$ cat src/rtl/rfphoenix_ichit_plru.sv
// N-way I-cache tag compare with per-set tree pseudo-LRU and refill victim selection.
// Latency 2 clocks req->rvalid; stall_i freezes both stages and outputs (fills still touch PLRU).
module rfphoenix_ichit_plru #(
    parameter int LINES = 128,
    parameter int WAYS  = 4,
    parameter int AWID  = 32,
    parameter int LOBIT = 7,
    localparam int TAGW = AWID - LOBIT,
    localparam int NDXW = $clog2(LINES),
    localparam int WAYW = $clog2(WAYS)
) (
    input  logic                       clk,
    input  logic                       rst,
    input  logic                       req_i,
    input  logic                       stall_i,
    input  logic [AWID-1:0]            ip_i,
    input  logic [NDXW-1:0]            ndx_i,
    input  logic [WAYS-1:0][TAGW-1:0]  tag_i,
    input  logic [WAYS-1:0]            valid_i,
    input  logic                       upd_i,
    input  logic [NDXW-1:0]            upd_ndx_i,
    input  logic [WAYW-1:0]            upd_way_i,
    output logic                       rvalid_o,
    output logic                       hit_o,
    output logic [WAYW-1:0]            hit_way_o,
    output logic                       multihit_o,
    output logic [WAYW-1:0]            vway_o,
    output logic [TAGW-1:0]            vtag_o,
    output logic                       vvalid_o
);

    // Set every node on the path of 'way' to point away from it.
    function automatic logic [WAYS-2:0] plru_touch(input logic [WAYS-2:0] bits,
                                                   input logic [WAYW-1:0] way);
        logic [WAYS-2:0] r;
        int node;
        r    = bits;
        node = 0;
        for (int l = WAYW - 1; l >= 0; l--) begin
            r[node] = ~way[l];
            node    = 2 * node + 1 + int'(way[l]);
        end
        return r;
    endfunction

    function automatic logic [WAYW-1:0] plru_victim(input logic [WAYS-2:0] bits);
        logic [WAYW-1:0] w;
        int node;
        w    = '0;
        node = 0;
        for (int l = WAYW - 1; l >= 0; l--) begin
            w[l] = bits[node];
            node = 2 * node + 1 + int'(bits[node]);
        end
        return w;
    endfunction

    function automatic logic [WAYW-1:0] lowest_set(input logic [WAYS-1:0] v);
        logic [WAYW-1:0] r;
        r = '0;
        for (int w = WAYS - 1; w >= 0; w--) begin
            if (v[w]) r = WAYW'(w);
        end
        return r;
    endfunction

    logic [WAYS-2:0]            plru [LINES];

    logic                       s1v;
    logic [WAYS-1:0]            s1_match;
    logic [NDXW-1:0]            s1_ndx;
    logic [WAYS-1:0][TAGW-1:0]  s1_tag;
    logic [WAYS-1:0]            s1_valid;
    logic [WAYW-1:0]            s1_vway;
    logic [NDXW-1:0]            s2_ndx;

    logic                       hit_touch;
    logic [WAYS-2:0]            hit_new;
    logic [WAYS-2:0]            fill_base;
    logic [WAYS-2:0]            fill_new;
    logic [WAYS-2:0]            lookup_bits;
    logic [WAYS-1:0]            match;
    logic [WAYW-1:0]            victim;
    logic                       unused_lo;

    assign unused_lo = ^ip_i[LOBIT-1:0];

    // Fill is chained after the hit so it wins on shared nodes of the same set.
    always_comb begin
        hit_touch = rvalid_o & hit_o & ~stall_i;
        hit_new   = plru_touch(plru[s2_ndx], hit_way_o);
        fill_base = (hit_touch && (upd_ndx_i == s2_ndx)) ? hit_new : plru[upd_ndx_i];
        fill_new  = plru_touch(fill_base, upd_way_i);
    end

    // Lookup sees this cycle's touches to its own set.
    always_comb begin
        lookup_bits = plru[ndx_i];
        if (upd_i && (upd_ndx_i == ndx_i))
            lookup_bits = fill_new;
        else if (hit_touch && (s2_ndx == ndx_i))
            lookup_bits = hit_new;
        for (int w = 0; w < WAYS; w++)
            match[w] = valid_i[w] && (tag_i[w] == ip_i[AWID-1:LOBIT]);
        if (&valid_i)
            victim = plru_victim(lookup_bits);
        else
            victim = lowest_set(~valid_i);
    end

    always_ff @(posedge clk) begin
        if (rst) begin
            for (int i = 0; i < LINES; i++) plru[i] <= '0;
        end else begin
            if (hit_touch) plru[s2_ndx] <= hit_new;
            if (upd_i)     plru[upd_ndx_i] <= fill_new;
        end
    end

    always_ff @(posedge clk) begin
        if (rst) begin
            s1v      <= 1'b0;
            s1_match <= '0;
            s1_ndx   <= '0;
            s1_tag   <= '0;
            s1_valid <= '0;
            s1_vway  <= '0;
        end else if (!stall_i) begin
            s1v      <= req_i;
            s1_match <= match;
            s1_ndx   <= ndx_i;
            s1_tag   <= tag_i;
            s1_valid <= valid_i;
            s1_vway  <= victim;
        end
    end

    always_ff @(posedge clk) begin
        if (rst) begin
            rvalid_o   <= 1'b0;
            hit_o      <= 1'b0;
            hit_way_o  <= '0;
            multihit_o <= 1'b0;
            vway_o     <= '0;
            vtag_o     <= '0;
            vvalid_o   <= 1'b0;
            s2_ndx     <= '0;
        end else if (!stall_i) begin
            rvalid_o <= s1v;
            if (s1v) begin
                hit_o      <= |s1_match;
                hit_way_o  <= lowest_set(s1_match);
                multihit_o <= |(s1_match & (s1_match - 1'b1));
                vway_o     <= s1_vway;
                vtag_o     <= s1_tag[s1_vway];
                vvalid_o   <= s1_valid[s1_vway];
                s2_ndx     <= s1_ndx;
            end else begin
                hit_o      <= 1'b0;
                multihit_o <= 1'b0;
                vvalid_o   <= 1'b0;
            end
        end
    end

endmodule

$ cat config.mk
export PLATFORM = asap7
export DESIGN_NAME = rfphoenix_ichit_plru
export DESIGN_NICKNAME = d
export VERILOG_FILES = /design/src/rtl/rfphoenix_ichit_plru.sv
export SDC_FILE = /design/constraint.sdc
export NUM_CORES = 1
export LEC_CHECK = 0
export ABC_AREA = 1
export BUFFER_PORTS_ARGS = -buffer_cell BUFx2_ASAP7_75t_R
export CORE_UTILIZATION = 35
export CORNER = BC
export DETAILED_ROUTE_END_ITERATION = 10
export GPL_TIMING_DRIVEN = 1
export PLACE_DENSITY = 0.55
export SLEW_MARGIN = 20
export SYNTH_ARGS = -nofsm -noshare
export SYNTH_HDL_FRONTEND = slang
export SYNTH_SLANG_ARGS = --single-unit
$ cat constraint.sdc
# times in ps, capacitances in fF
create_clock -name clk -period 540 [get_ports clk]
set_input_delay 81 -clock clk [delete_from_list [all_inputs] [get_ports clk]]
set_output_delay 81 -clock clk [all_outputs]
set_load 1 [all_outputs]
* Word level (Yosys, flattened, before mapping) *
Memories as Yosys holds them, arrays and structs flattened. A register that Yosys moved wholly into a read port is not among the register bits.
Index checks and enable logic that the tools add are counted.

word-level totals
  bits in registers = 158
  memory bits (writable) = 384
  bits of input ports = 157
  output and inout bits = 33
  logic and storage cells = 103
  memories kept = 1

operators by class
  $add $sub $neg = 4
  order comparisons = 6
  equal/unequal tests = 7
  mux-type cells = 44
  bitwise gates (word level) = 9
  reduce and logical (&&, ||, !) cells = 15

memory list
  name  depth  width  rd ports  clocked after memory_dff  wr ports  RTL line  text
  plru  128    3      3         1                         128       67        logic [WAYS-2:0] plru [LINES];

operators by type and width
  cell                 count
  $eq 25x25->1         4
  $bmux 25 s2          1
  $mux 7               4
  $mux 25              1
  $eq 7x7->1           3
  $mux 1               18
  $mux 2               9
  $mux 3               5
  $lt 2x3->1 const B   4
  $logic_and 1x1->1    9
  $reduce_or 4->1      2
  $add 1x1->2 const A  3
  $bwmux 3             2
  $reduce_or 3->1      2
  $not 1->1            5
  $and 4x4->4          1
  $bmux 1 s2           2
  $demux 1 s2          2
  $ge 2x1->1 const B   2
  $not 4->4            1
  $reduce_and 4->1     1
  $sub 4x1->4 const B  1
  $and 1x1->1          2
  $reduce_and 2->1     1

* Logic depth before layout (Yosys ltp) *
Gate-level depths: netlist of the first run.

  depth in word-level cells = 14
  mapped depth = 19
  depth with buffers taken out = 15

* Least setup slack after synthesis of the first run *
OpenSTA, ideal clock, no wires.

  path type = input port to flip-flop
  start = input upd_ndx_i[0]
  end = memory plru[1][1] in the netlist's numbering
  setup time = 15.2 ps
  data arrival time = 330.2 ps
  data required time = 524.8 ps
  setup slack = 194.6 ps
  stages = 16
  buffers on the path = 5
  cells stage by stage = BUFx3 -> BUFx2 -> BUFx2 -> NAND2x1 -> AO21x1 -> AO21x1 -> AO21x1 -> NAND2x1 -> OAI21x1 -> NAND3x1 -> OAI21x1 -> NOR2x1 -> BUFx4f -> BUFx3 -> OAI21x1 -> AOI21x1

RTL lines
  item                RTL line  text
  start: declaration  21        input logic [NDXW-1:0] upd_ndx_i,
  end: declaration    67

==> results of run 1 <==
synthesized netlist by cell type, drive strengths merged, types with 18 or more instances:
| cell | count |
|---|---|
| AND2 | 321 |
| OA211 | 59 |
| AOI21 | 516 |
| AND3 | 266 |
| AO221 | 70 |
| AO22 | 68 |
| OR4 | 18 |
| BUF | 422 |
| XOR2 | 19 |
| AOI22 | 168 |
| DFFHQN | 549 |
| OA21 | 217 |
| AO32 | 49 |
| OAI22 | 38 |
| AO21 | 461 |
| AOI211 | 31 |
| OAI21 | 517 |
| NOR2 | 400 |
| INV | 604 |
| NAND2 | 554 |
stage by stage:
stage / hold WS [ps] / worst slack [ps] / utilization (%) / power (W) / std cells
final: 22.11 / 72.17 / 36.47 / 0.003967 / 5761
after global routing: 17.66 / 70.19 / 36.47 / 0.004038 / 5761
after CTS: 12.06 / 94.45 / 36.45 / 0.003957 / 5760
after detailed placement: 34.74 / 62.07 / 35.58 / 0.002625 / 5695
after global placement: 34.46 / 65.03 / 35.58 / 0.002623 / 5695
after floorplan: 33.74 / 194.6 / - / 0.002431 / 5413
cell families after synthesis:
logic type	after synthesis	share of synthesized area (%)
buf+inv	1026	9.538
simple gates	1609	23.13
flops	549	25.92
xor+xnor	33	0.8568
compound gates	2196	40.55
path summary, 6_finish.rpt:
path	startpoint	endpoint	slack [ps]
setup reg to reg	flip-flop	plru[27][2]	72
setup / recovery	flip-flop	plru[27][2]	72
hold reg to reg	s1_ndx[2]	s1_ndx[2]	35
hold / removal	req_i	s1v	22
routing by layer:
| metal | vias up | GRT usage, % |
|---|---|---|
| M7 | - | 0 |
| M6 | 2 | 0 |
| M5 | 10 | 2.279 |
| M4 | 369 | 3.955 |
| M3 | 4176 | 26.27 |
| M2 | 29688 | 30.86 |
| M1 | 18299 | - |
layout make-up:
cell class | count | area, µm²
sequential | 549 | 160.1
tap | 388 | 11.31
timing repair buffer | 317 | 28.07
multi-input combinational | 3838 | 399.0
inverter | 604 | 26.65
clock inverter | 11 | 1.312
clock buffer | 54 | 13.89
fill | 8547 | 1116
power groups by stage:
| stage | registers [W] | clock network (W) | logic (W) |
|---|---|---|---|
| 2_1_floorplan | 0.00168 | 0 | 0.000749 |
| 3_3_place_gp | 0.00170 | 0 | 0.000926 |
| 3_5_place_dp | 0.00170 | 0 | 0.000928 |
| 4_1_cts | 0.00165 | 0.00138 | 0.000930 |
| 5_1_grt | 0.00165 | 0.00142 | 0.000968 |
| 6_report | 0.00165 | 0.00137 | 0.000946 |
sequential cells by signal, summed over array words and instances (netlist names), named ones only:
signal      count
multihit_o      1
hit_way_o       2
vvalid_o        1
s1_ndx          7
hit_o           1
plru          384
rvalid_o        1
s1_valid        4
s1v             1
vtag_o         25
vway_o          2
s2_ndx          7
s1_vway         2
s1_tag        100
s1_match        4
==> flow_summary.ini, run 1 <==
[status]
status = completed

[detailed_routing]
drtIter0Drc = 1034
wl_per_cell_um = 3.820
wirelength_um = 22010
vias = 52544
drc_errors = 0
vias_per_cell = 9.121
wl_m3_um = 10440
wl_m4_um = 2799
antenna_left = 0
wl_m2_um = 8171
firstDrtPassIters = 4

[pwr]
peakVddDrop_v = 0.002766
combinationalPowerShare_pct = 23.9
cellPowerDensity_nw_per_um2 = 6194
cellLeakagePower_nw = 402.6
switching_share_pct = 32.87
netSwitchingPower_w = 0.001304
p_seq_share_pct = 41.6
p_int_w = 0.002662
p_clk_share_pct = 34.5

[global_routing]
grt_pass1_vias = 43626
grt_pass1_wl_um = 30230
grt_util_all_layers_pct = 13.03
grt_overflow_total = 0
grt_max_degree = 114

[floorplan]
ios = 190
dieArea_um2 = 1937
start_util_pct = 35.18
core_region_area_um2 = 1756
rows = 155
fp.dieH_um = 44.01
die_w_um = 44.01

[timing]
setup_viol = 0
rsz0062_at_grt = no
fmax_mhz = 2138
skew_ps = 9.744
slew_violations = 0
hold_viol = 0
finalCritPeriodShare_pct = 86.63
slew_headroom_pct = 25.50
tns_ps = 0
worstMarginPinSlew_ps = 238.4
fin_crit_ps = 467.8

[placed_design]
dp_hpwl_um = 14520
place_congestion = 0.6159
io_buffers = 182
placed_cell_area_um2 = 624.8

[critical_path]
path_class = flip-flop to flip-flop
crit_path_max_fanout = 48
worst-path-buf-inv = 4
crit_arrival_ps = 538
critical_path.max_stage_delay_ps = 75
crit_slowest_cell = DFFHQNx3
crit_family = buffers and inverters
worst_setup_path_start_kind = flip-flop
required_ps = 610
cp.depth = 16
r2r_cells = 16
path_cells = INVx3 -> BUFx3 -> OA21x2 -> OAI21x1 -> NAND3x1 -> AOI21x1 -> NAND2x1 -> AOI21x1 -> NOR2x1 -> OAI21x1 -> NOR2x1 -> NOR2x2 -> BUFx6f -> BUFx6f -> OAI21x1 -> AOI21x1
endpoint_kind = flip-flop

[cts]
cts_root_buf = BUFx8
cts_htree_levels = 2
clock-sinks = 549
post-cts-setup-buffers = 0
clk_pin_slew_ps = 16
cts_buffers = 36
cts_buffer_depth = 3
hold_buffers = 0
cts_tree = done
clk_latency_ps = 78
cts_resized = 0

[yosys]
yosysSeqAreaShare_pct = 25.92
synth_area_leader_cell = DFFHQNx1
async_flop_share_pct = 0
synth_seq_cells = 549
syn_avg_cell_area_um2 = 0.1141
ys_warn_count = 1
syn_area_um2 = 617.7
syn_nets = 5570
synth_ff_type = DFFHQNx1
synthDistinctLibCells = 39
synth_top_area_share_pct = 25.92
synthCells = 5413
synthTopCellsByArea = DFFHQNx1, OAI21x1, AOI21x1

[finish]
layout_common_cells = INVx1, NAND2x1, DFFHQNx1
layout-drive-gt1-share_pct = 19.32
num_antenna_cells = 0
final_net_count = 5503
final_common_cell = INVx1
final_cell_area_um2 = 640.4
area_growth_pct = 3.670

[job]
maxCapViolCount = 0

[hold_path]
hp-class = input pin to flip-flop
min_path_cells = 2
No activity file was read; power rests on OpenSTA's default activity.
==> inputs of run 2 (changes only) <==
--- a/config.mk
+++ b/config.mk
@@ -7,11 +7,11 @@
 export LEC_CHECK = 0
 export ABC_AREA = 1
 export BUFFER_PORTS_ARGS = -buffer_cell BUFx2_ASAP7_75t_R
-export CORE_UTILIZATION = 35
+export CORE_UTILIZATION = 60
 export CORNER = BC
 export DETAILED_ROUTE_END_ITERATION = 10
 export GPL_TIMING_DRIVEN = 1
-export PLACE_DENSITY = 0.55
+export PLACE_DENSITY = 0.83
 export SLEW_MARGIN = 20
 export SYNTH_ARGS = -nofsm -noshare
 export SYNTH_HDL_FRONTEND = slang
==> run 2 against run 1 <==
  * Count of clock-buffer cells in the layout down 8
  * Routed wire length down 14%
  * Global-route usage up 6.0 points
  * Sequential share of layout area up 0.22 points
  * Critical path depth down 1
  * Fmax up 2.5%
  * Power down 0.86%
  * Sequential power about the same
  * Register-to-register slack better by 11 ps
  * Largest cell class unchanged
==> flow_summary.ini, run 2 (same netlist as run 1, synthesis figures left out) <==
[detailed_routing]
vias_per_cell = 9.239
wl_per_cell_um = 3.378
antenna_left = 0
firstDrtPassIters = 4
drtIter0Drc = 1294
vias = 51998
wirelength_um = 19010
drc_errors = 0

[timing]
hold_slack_ps = 13.51
setup_viol = 0
setup_slack_ps = 83.63
fmax_mhz = 2191
tns_ps = 0
slew_headroom_pct = 18.28
skew_ps = 13.34
fin_crit_ps = 456.4
slew_violations = 0
finalCritPeriodShare_pct = 84.51
worstMarginPinSlew_ps = 261.5
rsz0062_at_grt = no
hold_viol = 0

[cts]
clk_pin_slew_ps = 15
post-cts-setup-buffers = 0
cts_buffers = 30
cts_buffer_depth = 3
clock-sinks = 549
cts_resized = 0
hold_buffers = 0
cts_tree = done
clk_latency_ps = 89
cts_root_buf = BUFx8
cts_htree_levels = 1

[finish]
num_antenna_cells = 0
final_net_count = 5466
layout_common_cells = INVx1, NAND2x1, DFFHQNx1
fin_util_pct = 62.21
layout-drive-gt1-share_pct = 18.66
fillCellCount = 5308
final_common_cell = INVx1
area_growth_pct = 2.755
regMostFlops = plru
reg_top3 = plru (384), s1_tag (100), vtag_o (25)
largest_reg_flops = 384

[critical_path]
crit_path_max_fanout = 68
crit_arrival_ps = 537
path_class = flip-flop to flip-flop
endpoint_kind = flip-flop
crit_end = plru[35][2]
r2r_setup_slack_ps = 84
reg2reg_to = plru[35][2]
r2r_cells = 15
required_ps = 621
worst_setup_path_start_kind = flip-flop

[placed_design]
io_buffers = 182
dp_hpwl_um = 12610
place_congestion = 0.6789
place_ws_ps = 69.27

[job]
maxCapViolCount = 0

[global_routing]
grt_pass1_wl_um = 27310
grt_util_all_layers_pct = 19.04
grt_pass1_vias = 45525
grt_overflow_total = 0
grt_max_degree = 130

[pwr]
cellLeakagePower_nw = 400.4
peakVddDrop_v = 0.005265
cellPowerDensity_nw_per_um2 = 6196

[floorplan]
start_util_pct = 60.55
fp.dieH_um = 34.09
core_region_area_um2 = 1020
die_w_um = 34.09
dieArea_um2 = 1162
rows = 118
ios = 190

[hold_path]
hp-class = input pin to flip-flop

[status]
status = completed
==> run 2: changes by cell type in the layout (fill, tap and decap cells not counted), moves of 2 or more <==
cell     previous run  this run
BUFx16f            33        27
BUFx2             184       179
BUFx24              2         8
BUFx3              89        64
BUFx6f             46        40
BUFx8               5         3
INVx1             593       595
INVx2               6         4
INVx3               9         7
INVx6               0         2
INVx8               2         0
==> run 2: metal layers <==
layer  track usage (%)  share of wire (%)  wire (µm)
M6             0.02651               0.13         24
M5               6.258                5.8       1096
M7              0.3017               0.18         34
M2               41.25                 28       5320
M3               37.57                 46       8756
M4               8.053                 20       3780
==> run 2: how the worst min path moves through the flow <==
stage,from,to,depth (start not counted)
detailed placement,s1_ndx[0],s1_ndx[0],1
global placement,s1_ndx[0],s1_ndx[0],1
finish,req_i,s1v,2
CTS,tag_i[97],s1_tag[97],2
global route,req_i,s1v,2
floorplan,s1_ndx[0],s1_ndx[0],1
==> run 2: cell type report <==
cell class / instances / area (µm²) / area share [%]
Clock buffer: 46 / 13.65 / 2.150
Clock inverter: 9 / 1.560 / 0.2458
Inverter: 604 / 26.62 / 4.195
Multi-Input combinational cell: 3838 / 399.0 / 62.86
Sequential cell: 549 / 160.1 / 25.23
Tap cell: 296 / 8.631 / 1.360
Timing Repair Buffer: 286 / 25.12 / 3.958
==> run 2: power by group <==
part | total [W] | internal, W | leakage (nW) | switching [W]
clock | 0.00136 | 0.000748 | 14.6 | 0.000614
sequential | 0.00165 | 0.00159 | 89.0 | 0.0000612
combinational | 0.000924 | 0.000341 | 297 | 0.000583
total | 0.00393 | 0.00267 | 400 | 0.00126
==> run 2: stage by stage <==
stage	instances	power, W	area (µm²)
2_1_floorplan	5413	0.002431	617.7
3_3_place_gp	5573	0.002584	619.5
3_5_place_dp	5573	0.002592	619.5
4_1_cts	5628	0.003898	634.7
5_1_grt	5628	0.003980	634.7
6_report	5628	0.003933	634.7
==> run 2: critical path, stage by stage, from the launching register on <==
cell      delay, ps
DFFHQNx2         50
BUFx6f           20
AO21x1           41
AOI21x1          12
NOR2x1           10
NOR2x1            9
NOR2x1           14
OAI21x1          13
NAND2x1          10
OAI21x1          13
OAI21x1          13
BUFx6f           46
BUFx6f           40
NAND2x1          20
OA21x2           20
OAI21x1           8
==> inputs of run 3 (changes only) <==
==> constraint.sdc (replaced) <==
# times in ps, capacitances in fF
create_clock -name clk -period 460 [get_ports clk]
set_input_delay 69 -clock clk [delete_from_list [all_inputs] [get_ports clk]]
set_output_delay 69 -clock clk [all_outputs]
set_load 1 [all_outputs]
==> run 3 against run 2 <==
  * Via count grew 0.73%
  * Count of clock-buffer cells in the layout down 3
  * Design area increased by 0.48%
  * Combinational power grew 19%
  * Sequential power is 17% higher
  * Sequential cell count unchanged
  * Power grew 15%
  * First-iteration DRC count is 5.3% higher
  * Critical path depth increased by 1
  * Sequential share of layout area fell by 0.12 points
  * Routed wire length is 0.18% lower
  * Die area did not move
  * Critical endpoint is now plru[53][2]
==> flow_summary.ini, run 3 (same netlist as run 1, synthesis figures left out) <==
[cts]
hold_buffers = 2
cts_root_buf = BUFx8
cts_buffers = 31
cts_htree_levels = 1
clock-sinks = 549
cts_tree = done
clk_pin_slew_ps = 17
cts_buffer_depth = 3
clk_latency_ps = 87
post-cts-setup-buffers = 0
cts_resized = 0

[timing]
worstMarginPinSlew_ps = 264.3
slew_headroom_pct = 17.41
fin_crit_ps = 415.3
skew_ps = 14.16
tns_ps = 0
hold_viol = 0
rsz0062_at_grt = no
fmax_mhz = 2408
setup_viol = 0
slew_violations = 0
finalCritPeriodShare_pct = 90.28

[hold_path]
min_path_cells = 2
hp-class = input pin to flip-flop

[detailed_routing]
vias = 52375
wl_per_cell_um = 3.355
vias_per_cell = 9.258
wirelength_um = 18980
antenna_left = 0
drtIter0Drc = 1362
firstDrtPassIters = 5
drc_errors = 0

[global_routing]
grt_util_all_layers_pct = 19.00
grt_max_degree = 134
grt_pass1_wl_um = 27270
grt_overflow_total = 0
grt_pass1_vias = 45512

[finish]
regMostFlops = plru
area_growth_pct = 3.248
fillCellCount = 5275
multi_input_area_um2 = 399.0
num_antenna_cells = 0
final_cell_area_um2 = 637.8
final_cells = 5657
layout_common_cells = INVx1, NAND2x1, DFFHQNx1
reg_top3 = plru (384), s1_tag (100), vtag_o (25)
ff_latch_area_um2 = 160.1
final_net_count = 5494
largest_reg_flops = 384
layout-drive-gt1-share_pct = 19.10
final_common_cell = INVx1

[critical_path]
path_class = flip-flop to flip-flop
crit_slowest_cell = DFFHQNx3
worst-path-buf-inv = 2
crit_path_max_fanout = 49
crit_family = simple AND/OR/NAND/NOR gates
r2r_cells = 16
required_ps = 531
path_cells = BUFx6f -> NOR2x1 -> AO21x1 -> NAND2x1 -> AOI21x1 -> NOR2x1 -> NOR2x1 -> OAI21x1 -> NAND2x1 -> NOR2x1 -> OAI21x1 -> NOR2x1 -> NOR2x2 -> BUFx6f -> OAI21x1 -> AOI21x1
r2r_setup_slack_ps = 45
critical_path.max_stage_delay_ps = 67
crit_top_cell = NOR2x1
endpoint_kind = flip-flop
cp.depth = 16
crit_arrival_ps = 486
worst_setup_path_start_kind = flip-flop

[floorplan]
core_region_area_um2 = 1020
ios = 190
start_util_pct = 60.55
die_w_um = 34.09
rows = 118
fp.dieH_um = 34.09
dieArea_um2 = 1162

[placed_design]
place_congestion = 0.6944
dp.cells = 5597
placed_cell_area_um2 = 622.9
io_buffers = 182
dp_hpwl_um = 12730

[job]
maxCapViolCount = 0

[pwr]
cellPowerDensity_nw_per_um2 = 7107
cellLeakagePower_nw = 402.9
totalPowerFinal_w = 0.004533
peakVddDrop_v = 0.006220

[status]
status = completed
run 3: worst paths after layout:
check	start	to
max	flip-flop	plru[53][2]
max reg2reg	flip-flop	plru[53][2]
min reg2reg	s1_ndx[2]	s1_ndx[2]
min	tag_i[95]	s1_tag[95]
run 3: cell type report:
cell class                 count  share of cell area (%)
clock buffer                  43                   1.895
tap                          296                   1.353
sequential                   549                   25.11
inverter                     604                   4.174
multi-input combinational   3838                   62.56
timing repair buffer         313                   4.543
clock inverter                14                  0.3635
run 3: layer usage:
metal	track usage, %	share of wire [%]	up-vias	wire [µm]
M5	5.364	4.8	50	917
M7	0.1197	0.069	-	13
M3	37.90	47	5895	8897
M1	-	-	18278	-
M4	8.651	21	813	3927
M2	41.01	27	27335	5174
M6	0.08482	0.25	4	48
run 3: where the power goes:
part,internal [W],switching [W],total (W),leakage (nW)
Sequential,0.00186,0.0000711,0.00193,89.0
Clock,0.000775,0.000729,0.00150,13.3
Combinational,0.000408,0.000688,0.00110,301
run 3: worst register-to-register path: stages (launching register included):
cell and delay [ps]:
DFFHQNx3 67, BUFx6f 37, NOR2x1 58, AO21x1 16
NAND2x1 9, AOI21x1 13, NOR2x1 18, NOR2x1 14
OAI21x1 9, NAND2x1 13, NOR2x1 11, OAI21x1 19
NOR2x1 16, NOR2x2 16, BUFx6f 22, OAI21x1 59
AOI21x1 11
run 3: through the flow:
step	util, %	setup WS, ps	hold WS (ps)
2_1_floorplan	-	126.6	33.74
3_3_place_gp	61.05	59.74	34.44
3_5_place_dp	61.05	59.61	34.78
4_1_cts	62.48	77.19	0.3504
5_1_grt	62.51	49.11	1.996
6_report	62.51	44.73	6.223
